--- config.mk ---
export PLATFORM = ihp-sg13g2
export DESIGN_NAME = apb_master_fsm_flat
export DESIGN_NICKNAME = d
export VERILOG_FILES = /design/src/rtl/apb_master_fsm_if.sv /design/src/rtl/apb_master_fsm.sv /design/src/flat_wrapper.sv
export SDC_FILE = /design/constraint.sdc
export NUM_CORES = 1
export LEC_CHECK = 0
export BUFFER_PORTS_ARGS = -buffer_cell sg13g2_buf_1
export CAP_MARGIN = 20
export CORE_ASPECT_RATIO = 0.5
export CORE_MARGIN = 20
export CORE_UTILIZATION = 40
export DETAILED_ROUTE_END_ITERATION = 8
export GPL_TIMING_DRIVEN = 0
export PLACE_DENSITY = 0.59
export REMOVE_ABC_BUFFERS = 1
export SLEW_MARGIN = 20
export SYNTH_ARGS = -nofsm -noshare
export SYNTH_HDL_FRONTEND = slang
export SYNTH_SLANG_ARGS = --single-unit
--- constraint.sdc ---
create_clock -name axi_clk -period 1.6 [get_ports axi_clk]
set_input_delay 0.24 -clock axi_clk [delete_from_list [all_inputs] [get_ports axi_clk]]
set_output_delay 0.24 -clock axi_clk [all_outputs]
set_load 0.005 [all_outputs]
--- src/rtl/apb_master_fsm_if.sv ---
// APB4 bus bundle between the converter's master stage and the downstream APB slave.
interface apb_master_fsm_if #(
    parameter int unsigned AW_APB = 32,
    parameter int unsigned DW_APB = 32
) ();
    logic [AW_APB-1:0]   paddr;
    logic                psel;
    logic                penable;
    logic                pwrite;
    logic [DW_APB-1:0]   pwdata;
    logic [DW_APB/8-1:0] pstrb;
    logic [2:0]          pprot;
    logic [DW_APB-1:0]   prdata;
    logic                pready;
    logic                pslverr;

    modport master (
        output paddr, psel, penable, pwrite, pwdata, pstrb, pprot,
        input  prdata, pready, pslverr
    );

    modport slave (
        input  paddr, psel, penable, pwrite, pwdata, pstrb, pprot,
        output prdata, pready, pslverr
    );
endinterface

--- src/rtl/apb_master_fsm.sv ---
// APB4 master stage of the AXI-Lite to APB converter: one SETUP/ACCESS transfer per request,
// one queued request per direction, PREADY timeout with forced error completion.
module apb_master_fsm #(
    parameter int unsigned AW_APB         = 32,
    parameter int unsigned DW_APB         = 32,
    parameter int unsigned TIMEOUT_CYCLES = 256
) (
    input  logic                axi_clk,
    input  logic                sys_areset,
    input  logic                start_write,
    input  logic                start_read,
    input  logic [AW_APB-1:0]   write_address,
    input  logic [AW_APB-1:0]   read_address,
    input  logic [DW_APB-1:0]   write_data,
    input  logic [DW_APB/8-1:0] be,
    input  logic [2:0]          wprot,
    input  logic [2:0]          rprot,
    output logic [DW_APB-1:0]   read_data,
    output logic                read_data_valid,
    output logic                done_write,
    output logic                slv_err,
    output logic                req_overflow,
    apb_master_fsm_if.master    apb
);
    localparam int unsigned SW   = DW_APB / 8;
    localparam int unsigned CntW = (TIMEOUT_CYCLES > 0) ? $clog2(TIMEOUT_CYCLES + 1) : 1;
    localparam logic [CntW-1:0] TSat  = CntW'(TIMEOUT_CYCLES);
    localparam logic [CntW-1:0] TLast = CntW'((TIMEOUT_CYCLES > 0) ? TIMEOUT_CYCLES - 1 : 0);

    typedef enum logic [1:0] {StIdle, StSetup, StAccess} state_e;

    state_e            state_q;
    logic              cur_write_q;
    logic [CntW-1:0]   tcnt_q;

    // pend_x stays set while direction x is queued or in flight
    logic              pend_w_q, pend_r_q;
    logic [AW_APB-1:0] w_addr_q, r_addr_q;
    logic [DW_APB-1:0] w_data_q;
    logic [SW-1:0]     w_be_q;
    logic [2:0]        w_prot_q, r_prot_q;

    logic [AW_APB-1:0] sel_waddr, sel_raddr;
    logic [DW_APB-1:0] sel_wdata;
    logic [SW-1:0]     sel_wbe;
    logic [2:0]        sel_wprot, sel_rprot;
    logic              timeout_hit;

    // IDLE bypass: a fresh strobe launches straight from the input bus
    always_comb begin
        sel_waddr   = pend_w_q ? w_addr_q : write_address;
        sel_wdata   = pend_w_q ? w_data_q : write_data;
        sel_wbe     = pend_w_q ? w_be_q   : be;
        sel_wprot   = pend_w_q ? w_prot_q : wprot;
        sel_raddr   = pend_r_q ? r_addr_q : read_address;
        sel_rprot   = pend_r_q ? r_prot_q : rprot;
        timeout_hit = (TIMEOUT_CYCLES != 0) && !apb.pready && (tcnt_q == TLast);
    end

    always_ff @(posedge axi_clk) begin
        if (sys_areset) begin
            state_q         <= StIdle;
            cur_write_q     <= 1'b0;
            tcnt_q          <= '0;
            pend_w_q        <= 1'b0;
            pend_r_q        <= 1'b0;
            w_addr_q        <= '0;
            r_addr_q        <= '0;
            w_data_q        <= '0;
            w_be_q          <= '0;
            w_prot_q        <= '0;
            r_prot_q        <= '0;
            read_data       <= '0;
            read_data_valid <= 1'b0;
            done_write      <= 1'b0;
            slv_err         <= 1'b0;
            req_overflow    <= 1'b0;
            apb.paddr       <= '0;
            apb.psel        <= 1'b0;
            apb.penable     <= 1'b0;
            apb.pwrite      <= 1'b0;
            apb.pwdata      <= '0;
            apb.pstrb       <= '0;
            apb.pprot       <= '0;
        end else begin
            done_write      <= 1'b0;
            read_data_valid <= 1'b0;

            if (start_write) begin
                if (pend_w_q) begin
                    req_overflow <= 1'b1;
                end else begin
                    pend_w_q <= 1'b1;
                    w_addr_q <= write_address;
                    w_data_q <= write_data;
                    w_be_q   <= be;
                    w_prot_q <= wprot;
                end
            end
            if (start_read) begin
                if (pend_r_q) begin
                    req_overflow <= 1'b1;
                end else begin
                    pend_r_q <= 1'b1;
                    r_addr_q <= read_address;
                    r_prot_q <= rprot;
                end
            end

            unique case (state_q)
                StIdle: begin
                    if (pend_w_q || start_write) begin
                        state_q     <= StSetup;
                        cur_write_q <= 1'b1;
                        apb.psel    <= 1'b1;
                        apb.pwrite  <= 1'b1;
                        apb.paddr   <= sel_waddr;
                        apb.pwdata  <= sel_wdata;
                        apb.pstrb   <= sel_wbe;
                        apb.pprot   <= sel_wprot;
                    end else if (pend_r_q || start_read) begin
                        state_q     <= StSetup;
                        cur_write_q <= 1'b0;
                        apb.psel    <= 1'b1;
                        apb.pwrite  <= 1'b0;
                        apb.paddr   <= sel_raddr;
                        apb.pwdata  <= '0;
                        apb.pstrb   <= '0;
                        apb.pprot   <= sel_rprot;
                    end
                end
                StSetup: begin
                    state_q     <= StAccess;
                    apb.penable <= 1'b1;
                    tcnt_q      <= '0;
                end
                StAccess: begin
                    if (apb.pready || timeout_hit) begin
                        state_q     <= StIdle;
                        apb.psel    <= 1'b0;
                        apb.penable <= 1'b0;
                        slv_err     <= timeout_hit ? 1'b1 : apb.pslverr;
                        if (cur_write_q) begin
                            done_write <= 1'b1;
                            pend_w_q   <= 1'b0;
                        end else begin
                            read_data_valid <= 1'b1;
                            read_data       <= timeout_hit ? '0 : apb.prdata;
                            pend_r_q        <= 1'b0;
                        end
                    end else if (tcnt_q != TSat) begin
                        tcnt_q <= tcnt_q + 1'b1;
                    end
                end
                default: state_q <= StIdle;
            endcase
        end
    end
endmodule
--- src/flat_wrapper.sv ---
// flat-port wrapper written by rule: the top's interface ports become plain ports
module apb_master_fsm_flat 
#(
    parameter int unsigned AW_APB         = 32,
    parameter int unsigned DW_APB         = 32,
    parameter int unsigned TIMEOUT_CYCLES = 256
)
  (axi_clk, sys_areset, start_write, start_read, write_address, read_address, write_data, be, wprot, rprot, read_data, read_data_valid, done_write, slv_err, req_overflow, apb_paddr, apb_psel, apb_penable, apb_pwrite, apb_pwdata, apb_pstrb, apb_pprot, apb_prdata, apb_pready, apb_pslverr);
  apb_master_fsm_if #(.AW_APB(AW_APB), .DW_APB(DW_APB)) apb_i ();
  input  logic axi_clk;
  input  logic sys_areset;
  input  logic start_write;
  input  logic start_read;
  input  logic [AW_APB-1:0] write_address;
  input  logic [AW_APB-1:0] read_address;
  input  logic [DW_APB-1:0] write_data;
  input  logic [DW_APB/8-1:0] be;
  input  logic [2:0] wprot;
  input  logic [2:0] rprot;
  output logic [DW_APB-1:0] read_data;
  output logic read_data_valid;
  output logic done_write;
  output logic slv_err;
  output logic req_overflow;
  output wire logic [$bits(apb_i.paddr)-1:0] apb_paddr;
  output wire logic [$bits(apb_i.psel)-1:0] apb_psel;
  output wire logic [$bits(apb_i.penable)-1:0] apb_penable;
  output wire logic [$bits(apb_i.pwrite)-1:0] apb_pwrite;
  output wire logic [$bits(apb_i.pwdata)-1:0] apb_pwdata;
  output wire logic [$bits(apb_i.pstrb)-1:0] apb_pstrb;
  output wire logic [$bits(apb_i.pprot)-1:0] apb_pprot;
  input wire logic [$bits(apb_i.prdata)-1:0] apb_prdata;
  input wire logic [$bits(apb_i.pready)-1:0] apb_pready;
  input wire logic [$bits(apb_i.pslverr)-1:0] apb_pslverr;
  assign apb_paddr = apb_i.paddr;
  assign apb_psel = apb_i.psel;
  assign apb_penable = apb_i.penable;
  assign apb_pwrite = apb_i.pwrite;
  assign apb_pwdata = apb_i.pwdata;
  assign apb_pstrb = apb_i.pstrb;
  assign apb_pprot = apb_i.pprot;
  assign apb_i.prdata = apb_prdata;
  assign apb_i.pready = apb_pready;
  assign apb_i.pslverr = apb_pslverr;
  apb_master_fsm #(.AW_APB(AW_APB), .DW_APB(DW_APB), .TIMEOUT_CYCLES(TIMEOUT_CYCLES)) u_core (.axi_clk(axi_clk), .sys_areset(sys_areset), .start_write(start_write), .start_read(start_read), .write_address(write_address), .read_address(read_address), .write_data(write_data), .be(be), .wprot(wprot), .rprot(rprot), .read_data(read_data), .read_data_valid(read_data_valid), .done_write(done_write), .slv_err(slv_err), .req_overflow(req_overflow), .apb(apb_i));
endmodule
==> impl_metrics.env, run 1 <==
export IMPL_status="completed"
export IMPL_period_share_pct=93.9
export IMPL_clk_pin_slew_worst_paths_ns=0.02
export IMPL_grt_ovfl_total=0
export IMPL_drv_fanout=0
export IMPL_crit_type="flop to flop"
export IMPL_die_h_um=200
export IMPL_grt_use_total_pct=8.60
export IMPL_crit_chain="nand3_1 -> or2_2 -> o21ai_1 -> buf_2 -> buf_2 -> buf_2 -> o21ai_1"
export IMPL_endpoint_kind="flop"
export IMPL_syn_avg_cell_area_sq_um=17.5
export IMPL_htree_levels=3
export IMPL_fin_crit_ns=1.50
export IMPL_area_delta_synth_final_pct=27.0
export IMPL_dieArea_sq_um=72000
export IMPL_syn_inst=1173
export IMPL_slew_headroom_pct=87.6
export IMPL_setup_tns_ns=0
export IMPL_synthMostInstantiatedCell="dfrbpq_1"
export IMPL_n_tap_cell=0
export IMPL_synth_cell_types=30
export IMPL_slew_violations=0
export IMPL_finalSetupViolCount=0
export IMPL_gp_congestion=0.519
export IMPL_cts_sinks=229
export IMPL_drt_iter0_drc=374
export IMPL_io_pins=254
export IMPL_ir_drop_v=0.0140
export IMPL_cts_tree="built"
export IMPL_diodes=0
export IMPL_drtPass1Iterations=4
export IMPL_crit_family="simple AND/OR/NAND/NOR gates"
export IMPL_routed_wl_um=48600
export IMPL_grt_pass1_wl_um=71900
export IMPL_clock_path_buffers=3
export IMPL_yosys_warnings=1
export IMPL_netlist_area_leader_share_pct=54.7
export IMPL_synth_area_top_cells="dfrbpq_1 55%, mux2_1 9.6%, a21oi_1 6.6%"
export IMPL_cp_common_cell="buf_2"
export IMPL_finalPower_mw=15.5
export IMPL_via_per_inst=5.41
export IMPL_root_buffer="buf_16"
export IMPL_coreArea_sq_um=49500
export IMPL_skew_ns=0.00703
export IMPL_routedWlPerCell_um=28.0
export IMPL_grt_max_degree=9
export IMPL_yosysSeqAreaShare_pct=54.7
export IMPL_startpoint_type="flop"
export IMPL_rows=41
export IMPL_hold_viol_final=0
export IMPL_path_buf_inv=3
export IMPL_drc=0
export IMPL_total_leakage_power_nw=1600
export IMPL_nets=1881
export IMPL_worst_path_max_fanout=8
export IMPL_tightest_slew_ns=0.311
export IMPL_crit_slowest_cell="nand3_1"
export IMPL_power_density_nw_per_um2=594
export IMPL_hpwl_um=38200
export IMPL_synthTopCellsByCount="229 x dfrbpq_1, 177 x nand2_1, 149 x a21oi_1"
export IMPL_critPathMaxStageDelay_ns=0.28
export IMPL_ant_nets=0
export IMPL_cts_hold_buffers=0
export IMPL_start_util_pct=41.4
export IMPL_cp_arrival_ns=1.63
export IMPL_grt_pass1_vias=9707
export IMPL_fmax_ghz=0.666
export IMPL_vias=9401
export IMPL_ys_ff_latch=229
export IMPL_drive_gt1_share_pct=5.23
export IMPL_ys_flop_type="dfrbpq_1"
export IMPL_synth_top_cell_by_area="dfrbpq_1"
export IMPL_max_cap_violations=0
export IMPL_rsz0062_at_grt="no"
export IMPL_required_ns=1.73
export IMPL_io_buffers=253
export IMPL_die_width_um=360
export IMPL_clock_latency_ns=0.26
export IMPL_numCtsBuffers=38
export IMPL_hp_class="input pin to flop"
export IMPL_netlist_area_sq_um=20500
export IMPL_antenna_found_initial=0
metrics by stage:
stage / hold slack [ns] / util, % / std cells / worst slack [ns] / instance area (sq um)
after global routing: 0.105 / 52.5 / 1739 / 0.00215 / 26000
after detailed placement: 0.288 / 48.4 / 1696 / -0.786 / 24000
after global placement: 0.285 / 46.2 / 1551 / -4.36 / 22900
final: 0.134 / 52.5 / 1739 / 0.0983 / 26000
after CTS: 0.102 / 52.3 / 1738 / 0.00182 / 25900
after floorplan: 0.268 / - / 1298 / -1.77 / 21100
cells in the final DEF, fill, tap and decap left out, types with 32 or more instances in the layout:
cell	netlist	final
buf_1	53	355
tiehi	1	229
dfrbpq_1	229	228
nand2_1	177	177
a21oi_1	149	149
mux2_1	108	108
nor2_1	87	87
inv_1	73	73
nand2b_1	50	49
o21ai_1	42	42
nor2b_1	41	41
buf_16	0	41
a22oi_1	38	38
a221oi_1	37	37
buf_2	29	32
worst reg2reg max path, stage delays in order, from the launching register on:
cell and delay, ns:
dfrbpq_1 0.25, nand3_1 0.28, or2_2 0.22, o21ai_1 0.10, buf_2 0.13, buf_2 0.15
buf_2 0.17, o21ai_1 0.09
flip-flops by register name, summed over array words and instances (netlist names):
signal                  cells
u_core.apb.paddr           32
u_core.apb.pwdata          32
u_core.r_addr_q            32
u_core.read_data           32
u_core.w_addr_q            32
u_core.w_data_q            32
u_core.tcnt_q               9
u_core.apb.pstrb            4
u_core.w_be_q               4
u_core.apb.pprot            3
u_core.r_prot_q             3
u_core.w_prot_q             3
u_core.state_q              2
u_core.apb.penable          1
u_core.apb.psel             1
u_core.cur_write_q          1
u_core.done_write           1
u_core.pend_r_q             1
u_core.pend_w_q             1
u_core.read_data_valid      1
u_core.req_overflow         1
u_core.slv_err              1
timing repair:
item	4_1_cts	5_1_grt
setup buffers	2	1
gates cloned	0	0
endpoints found under the setup margin	125	109
gates resized for setup	36	21
pin swaps	1	2
endpoints found under the hold margin	0	0
kinds of logic after synthesis:
family | after synthesis | synth area share (%)
flip-flops | 229 | 54.7
buffers and inverters | 177 | 7.24
multiplexers | 108 | 9.56
AO/OA/AOI/OAI | 267 | 13.2
AND/OR/NAND/NOR | 391 | 15.3
other | 1 | 0.0354
metal layers:
metal | part of all wire [%] | up-vias | wire, um | global-route usage (%)
Metal4 | 1.3 | 0 | 635 | 0.0909
Metal5 | 0 | - | 0 | 0
Metal2 | 62 | 4255 | 29900 | 24.0
Metal3 | 37 | 98 | 18000 | 11.8
Metal1 | - | 5048 | - | -
area by class of cell:
class	instances	area (sq um)
Fill cell	2847	23500
Sequential cell	229	11200
Multi-Input combinational cell	766	7790
Timing Repair Buffer	399	3070
Clock buffer	42	1880
Tie cell	229	1660
Inverter	74	405
where the power goes:
group	total, mW	switching (mW)	internal, mW
Clock	5.62	1.85	3.77
Combinational	1.48	0.851	0.627
Sequential	8.36	0.117	8.24
final timing paths:
path	startpoint	endpoint	slack, ns	depth (start not counted)
min	apb_prdata[8]	u_core.read_data[8]$_SDFFE_PP0P_	0.13	3
min reg2reg	u_core.w_addr_q[20]$_SDFFE_PP0P_	u_core.w_addr_q[20]$_SDFFE_PP0P_	0.30	2
max	u_core.tcnt_q[0]$_SDFFE_PP0P_	u_core.read_data[19]$_SDFFE_PP0P_	0.1	7
max reg2reg	u_core.tcnt_q[0]$_SDFFE_PP0P_	u_core.read_data[19]$_SDFFE_PP0P_	0.1	7
Power figures use the tool's default switching activity.
==> inputs of run 2 (changes only) <==
CORE_UTILIZATION = 45   (was 40)
PLACE_DENSITY = 0.66   (was 0.59)
==> impl_metrics.env, run 2 (same netlist as run 1, synthesis figures left out) <==
export IMPL_slew_violations=0
export IMPL_die_h_um=191
export IMPL_dpl_cell_area_sq_um=23900
export IMPL_clock_path_buffers=3
export IMPL_cts_sinks=229
export IMPL_r2r_end="u_core.apb.paddr[20]$_SDFFE_PP0P_"
export IMPL_reg2reg_depth=9
export IMPL_startpoint_type="input pin"
export IMPL_final_core_util_pct=58.7
export IMPL_fin_cells=1733
export IMPL_nets=1875
export IMPL_crit_slowest_cell="nor4_2"
export IMPL_status="completed"
export IMPL_worstReg2RegStart="u_core.pend_w_q$_SDFF_PP0_"
export IMPL_grt_use_total_pct=9.49
export IMPL_fmax_ghz=0.661
export IMPL_cp_common_cell="buf_2"
export IMPL_total_leakage_power_nw=1280
export IMPL_endpoint_kind="flop"
export IMPL_diodes=0
export IMPL_fin_crit_ns=1.51
export IMPL_antenna_found_initial=0
export IMPL_setup_tns_ns=0
export IMPL_ant_nets=0
export IMPL_die_width_um=342
export IMPL_dp_cells=1692
export IMPL_rows=39
export IMPL_htree_levels=3
export IMPL_routedWlPerCell_um=27.8
export IMPL_hold_path_depth=3
export IMPL_cts_hold_buffers=0
export IMPL_metal2Wirelength_um=29300
export IMPL_power_density_nw_per_um2=591
export IMPL_critPathMaxStageDelay_ns=0.19
export IMPL_cts_tree="built"
export IMPL_drv_fanout=0
export IMPL_root_buffer="buf_16"
export IMPL_drive_gt1_share_pct=6.17
export IMPL_drt_iter0_drc=443
export IMPL_crit_family="buffers and inverters"
export IMPL_via_per_inst=5.50
export IMPL_clk_pin_slew_worst_paths_ns=0.02
export IMPL_io_buffers=253
export IMPL_numCtsBuffers=38
export IMPL_clock_latency_ns=0.25
export IMPL_coreArea_sq_um=44400
export IMPL_hold_viol_final=0
export IMPL_routed_wl_um=48200
export IMPL_crit_type="input pin to flop"
export IMPL_finalSetupViolCount=0
export IMPL_cp_arrival_ns=1.63
export IMPL_layout_commonest_cell="buf_1"
export IMPL_io_pins=254
export IMPL_tightest_slew_ns=0.305
export IMPL_path_buf_inv=8
export IMPL_grt_pass1_wl_um=72700
export IMPL_finalPower_mw=15.4
export IMPL_hpwl_um=38200
export IMPL_worst_path_max_fanout=8
export IMPL_drc=0
export IMPL_reg2reg_slack_ns=0.14
export IMPL_period_share_pct=94.6
export IMPL_ir_drop_v=0.0227
export IMPL_skew_ns=0.00647
export IMPL_dieArea_sq_um=65200
export IMPL_max_cap_violations=0
export IMPL_crit_chain="buf_2 -> buf_2 -> buf_2 -> buf_4 -> buf_2 -> nor4_2 -> buf_4 -> buf_2 -> buf_4 -> nand2_1 -> o21ai_1"
export IMPL_vias=9533
export IMPL_slew_headroom_pct=87.9
export IMPL_hp_class="input pin to flop"
export IMPL_n_tap_cell=0
export IMPL_postLayoutCellArea_sq_um=26100
export IMPL_drtPass1Iterations=4
export IMPL_start_util_pct=46.1
export IMPL_final_cell_mix="336 x buf_1, 229 x tiehi, 228 x dfrbpq_1"
export IMPL_required_ns=1.72
export IMPL_gp_congestion=0.498
export IMPL_routed_wl_metal3_um=18000
export IMPL_area_delta_synth_final_pct=27.2
export IMPL_routed_wl_metal4_um=927
export IMPL_fill_cells=2451
export IMPL_grt_ovfl_total=0
export IMPL_grt_max_degree=9
export IMPL_grt_pass1_vias=9766
export IMPL_worstHoldStart="apb_prdata[29]"
export IMPL_hold_end="u_core.read_data[29]$_SDFFE_PP0P_"
export IMPL_cp_depth=11
-- run 2: changes by cell type in the layout (fill, tap and decap cells not counted), moves of 2 or more --
| cell | change |
|---|---|
| buf_1 | -19 |
| buf_4 | +10 |
| nor2b_2 | +2 |
| buf_8 | -3 |
| nor2b_1 | -2 |
| buf_2 | +5 |
-- run 2: power by group --
group          internal [mW]  switching (mW)  total (mW)
combinational          0.632           0.850        1.48
clock                   3.77            1.78        5.55
sequential              8.24           0.121        8.36
total                   12.6            2.75        15.4
-- run 2: layout make-up --
cell class              instances  area [sq um]  share of cell area (%)
tie cells                     229          1660                    6.38
clock buffers                  42          1880                    7.23
inverters                      74           405                    1.55
multi-input cells             766          7800                    29.9
flip-flops and latches        229         11200                    43.0
repair buffers                393          3100                    11.9
-- run 2: worst max path at each step --
stage	start	slack, ns	to
finish	sys_areset	0.09	u_core.read_data[21]$_SDFFE_PP0P_
global placement	start_write	-4.23	u_core.apb.paddr[10]$_SDFFE_PP0P_
CTS	sys_areset	0.02	u_core.read_data[21]$_SDFFE_PP0P_
detailed placement	sys_areset	-0.88	u_core.read_data[21]$_SDFFE_PP0P_
floorplan	u_core.pend_w_q$_SDFF_PP0_	-1.77	u_core.apb.paddr[0]$_SDFFE_PP0P_
global route	sys_areset	-0.00008	u_core.read_data[16]$_SDFFE_PP0P_
-- run 2: tightest hold or removal path, stage by stage --
cell     delay (ns)
buf_1          0.05
nand2_1        0.03
o21ai_1        0.04
-- run 2: repair_timing --
action / 4_1_cts / 5_1_grt
gates cloned: 0 / 0
resized for setup: 58 / 20
pin swaps: 0 / 2
endpoints found under the setup margin: 165 / 133
setup buffers: 1 / 2
-- run 2: layer usage --
metal   part of all wire (%)  vias up  GRT usage, %
Metal4                   1.9        0        0.0595
Metal5                     0        -             0
Metal2                    61     4352          26.3
Metal3                    37      151          13.1
Metal1                     -     5030             -
-- run 2: stage by stage --
stage	setup slack (ns)	hold WS [ns]
2_1_floorplan	-1.77	0.268
3_3_place_gp	-4.23	0.285
3_5_place_dp	-0.879	0.288
4_1_cts	0.0202	0.106
5_1_grt	-0.0000800	0.113
6_report	0.0868	0.141
==> inputs of run 3 (changes only) <==
CORE_ASPECT_RATIO = 0.7   (was 0.5)
GPL_ROUTABILITY_DRIVEN = 0   (was default)
==> impl_metrics.env, run 3 (same netlist as run 1, synthesis figures left out) <==
export IMPL_status="completed"
export IMPL_drtPass1Iterations=4
export IMPL_finalSetupViolCount=0
export IMPL_hold_path_depth=3
export IMPL_diodes=0
export IMPL_fmax_ghz=0.669
export IMPL_die_width_um=295
export IMPL_drv_fanout=0
export IMPL_final_cell_mix="359 x buf_1, 229 x tiehi, 228 x dfrbpq_1"
export IMPL_antenna_found_initial=0
export IMPL_fin_cells=1738
export IMPL_htree_levels=3
export IMPL_crit_type="flop to flop"
export IMPL_area_delta_synth_final_pct=26.3
export IMPL_worstHoldStart="apb_prdata[10]"
export IMPL_routedWlPerCell_um=27.1
export IMPL_cp_arrival_ns=1.65
export IMPL_ant_nets=0
export IMPL_period_share_pct=93.4
export IMPL_dp_cells=1691
export IMPL_worst_path_max_fanout=8
export IMPL_postLayoutCellArea_sq_um=25900
export IMPL_drive_gt1_share_pct=5.06
export IMPL_reg2reg_depth=8
export IMPL_internal_power_mw=12.3
export IMPL_grt_use_total_pct=9.43
export IMPL_worstReg2RegStart="u_core.pend_r_q$_SDFF_PP0_"
export IMPL_start_util_pct=46.2
export IMPL_dieArea_sq_um=64500
export IMPL_skew_ns=0.0114
export IMPL_cts_tree="built"
export IMPL_io_pins=254
export IMPL_endpoint_kind="flop"
export IMPL_fin_crit_ns=1.49
export IMPL_layout_commonest_cell="buf_1"
export IMPL_coreArea_sq_um=44300
export IMPL_max_cap_violations=0
export IMPL_ir_drop_v=0.0149
export IMPL_power_switching_mw=2.72
export IMPL_hold_viol_final=0
export IMPL_startpoint_type="flop"
export IMPL_clock_path_buffers=3
export IMPL_clkPwrFrac_pct=34.2
export IMPL_root_buffer="buf_8"
export IMPL_power_share_sequential_pct=55.8
export IMPL_power_frac_comb_pct=10.1
export IMPL_tightest_slew_ns=0.319
export IMPL_hold_end="u_core.read_data[10]$_SDFFE_PP0P_"
export IMPL_grt_max_degree=9
export IMPL_grt_pass1_wl_um=71100
export IMPL_n_tap_cell=0
export IMPL_grt_ovfl_total=0
export IMPL_via_per_inst=5.45
export IMPL_numCtsBuffers=38
export IMPL_rsz0062_at_grt="no"
export IMPL_reg2reg_slack_ns=0.11
export IMPL_nets=1880
export IMPL_rows=46
export IMPL_vias=9478
export IMPL_power_density_nw_per_um2=579
export IMPL_slew_headroom_pct=87.3
export IMPL_slew_violations=0
export IMPL_r2r_end="u_core.r_addr_q[21]$_SDFFE_PP0P_"
export IMPL_routed_wl_um=47100
export IMPL_clk_pin_slew_worst_paths_ns=0.03
export IMPL_io_buffers=253
export IMPL_total_leakage_power_nw=1280
export IMPL_hp_class="input pin to flop"
export IMPL_hpwl_um=37000
export IMPL_required_ns=1.75
export IMPL_drc=0
export IMPL_drt_iter0_drc=372
export IMPL_dpl_cell_area_sq_um=23900
export IMPL_p_sw_share_pct=18.2
export IMPL_cts_sinks=229
export IMPL_clock_latency_ns=0.29
export IMPL_die_h_um=219
export IMPL_finalHoldWorstSlack_ns=0.105
export IMPL_grt_pass1_vias=9744
-- run 3: cell count changes in the layout (fill, tap and decap cells not counted) --
cell / delta
buf_16: -10
buf_2: -13
nor4_2: +1
nand2b_1: +2
buf_4: -12
nor4_1: -1
buf_8: +17
buf_1: +23
nand2b_2: -2
-- run 3: critical path, cell delays in order (launching register included) --
cell	delay, ns
dfrbpq_1	0.16
buf_1	0.15
buf_1	0.16
nor2b_1	0.07
buf_1	0.17
buf_1	0.26
buf_1	0.21
nand2_1	0.08
a21oi_1	0.09
-- run 3: what timing repair did --
| action | in CTS | in global routing |
|---|---|---|
| pin swaps | 0 | 4 |
| setup endpoints to repair | 127 | 120 |
| gates resized for setup | 50 | 14 |
| hold buffers | 0 | 0 |
| setup buffers | 3 | 4 |
| gates cloned | 0 | 0 |
-- run 3: cell type report --
class                           count  area [sq um]
Clock buffer                       42          1690
Fill cell                        2442         18400
Inverter                           74           405
Multi-Input combinational cell    766          7800
Sequential cell                   229         11200
Tie cell                          229          1660
Timing Repair Buffer              398          3110
-- run 3: metal layers --
layer / up-vias / routed length, um / GRT usage, %
Metal1: 5036 / - / -
Metal2: 4328 / 26000 / 23.5
Metal3: 114 / 20500 / 15.1
Metal4: 0 / 597 / 0
Metal5: - / 0 / 0
-- run 3: worst max path at each step --
stage               depth (start not counted)                                 to                        from
CTS                                        11  u_core.apb.paddr[17]$_SDFFE_PP0P_  u_core.pend_w_q$_SDFF_PP0_
detailed placement                         11  u_core.apb.paddr[21]$_SDFFE_PP0P_                 start_write
global route                                6    u_core.w_data_q[8]$_SDFFE_PP0P_  u_core.pend_w_q$_SDFF_PP0_
finish                                      8   u_core.r_addr_q[21]$_SDFFE_PP0P_  u_core.pend_r_q$_SDFF_PP0_
global placement                            5  u_core.apb.paddr[20]$_SDFFE_PP0P_                 start_write
floorplan                                   4   u_core.apb.paddr[0]$_SDFFE_PP0P_  u_core.pend_w_q$_SDFF_PP0_
-- run 3: power groups by stage --
stage                     logic (mW)  clock network (mW)  registers [mW]
after detailed placement        1.42                   0            8.42
after floorplan                0.782                   0            8.43
final                           1.51                5.12            8.36
after global routing            1.69                5.37            8.38
after global placement          1.47                   0            8.47
after CTS                       1.50                5.17            8.36
-- run 3: through the flow --
| step | util [%] | setup TNS (ns) | worst slack (ns) | total power [mW] |
|---|---|---|---|---|
| 6_report | 58.4 | 0 | 0.106 | 15.0 |
| 5_1_grt | 58.4 | 0 | 0.00212 | 15.4 |
| 4_1_cts | 58.2 | 0 | 0.00369 | 15.0 |
| 3_5_place_dp | 54.0 | -66.60 | -0.814 | 9.84 |
| 3_3_place_gp | 51.7 | -712.38 | -4.16 | 9.94 |
| 2_1_floorplan | - | -183.11 | -1.77 | 9.22 |
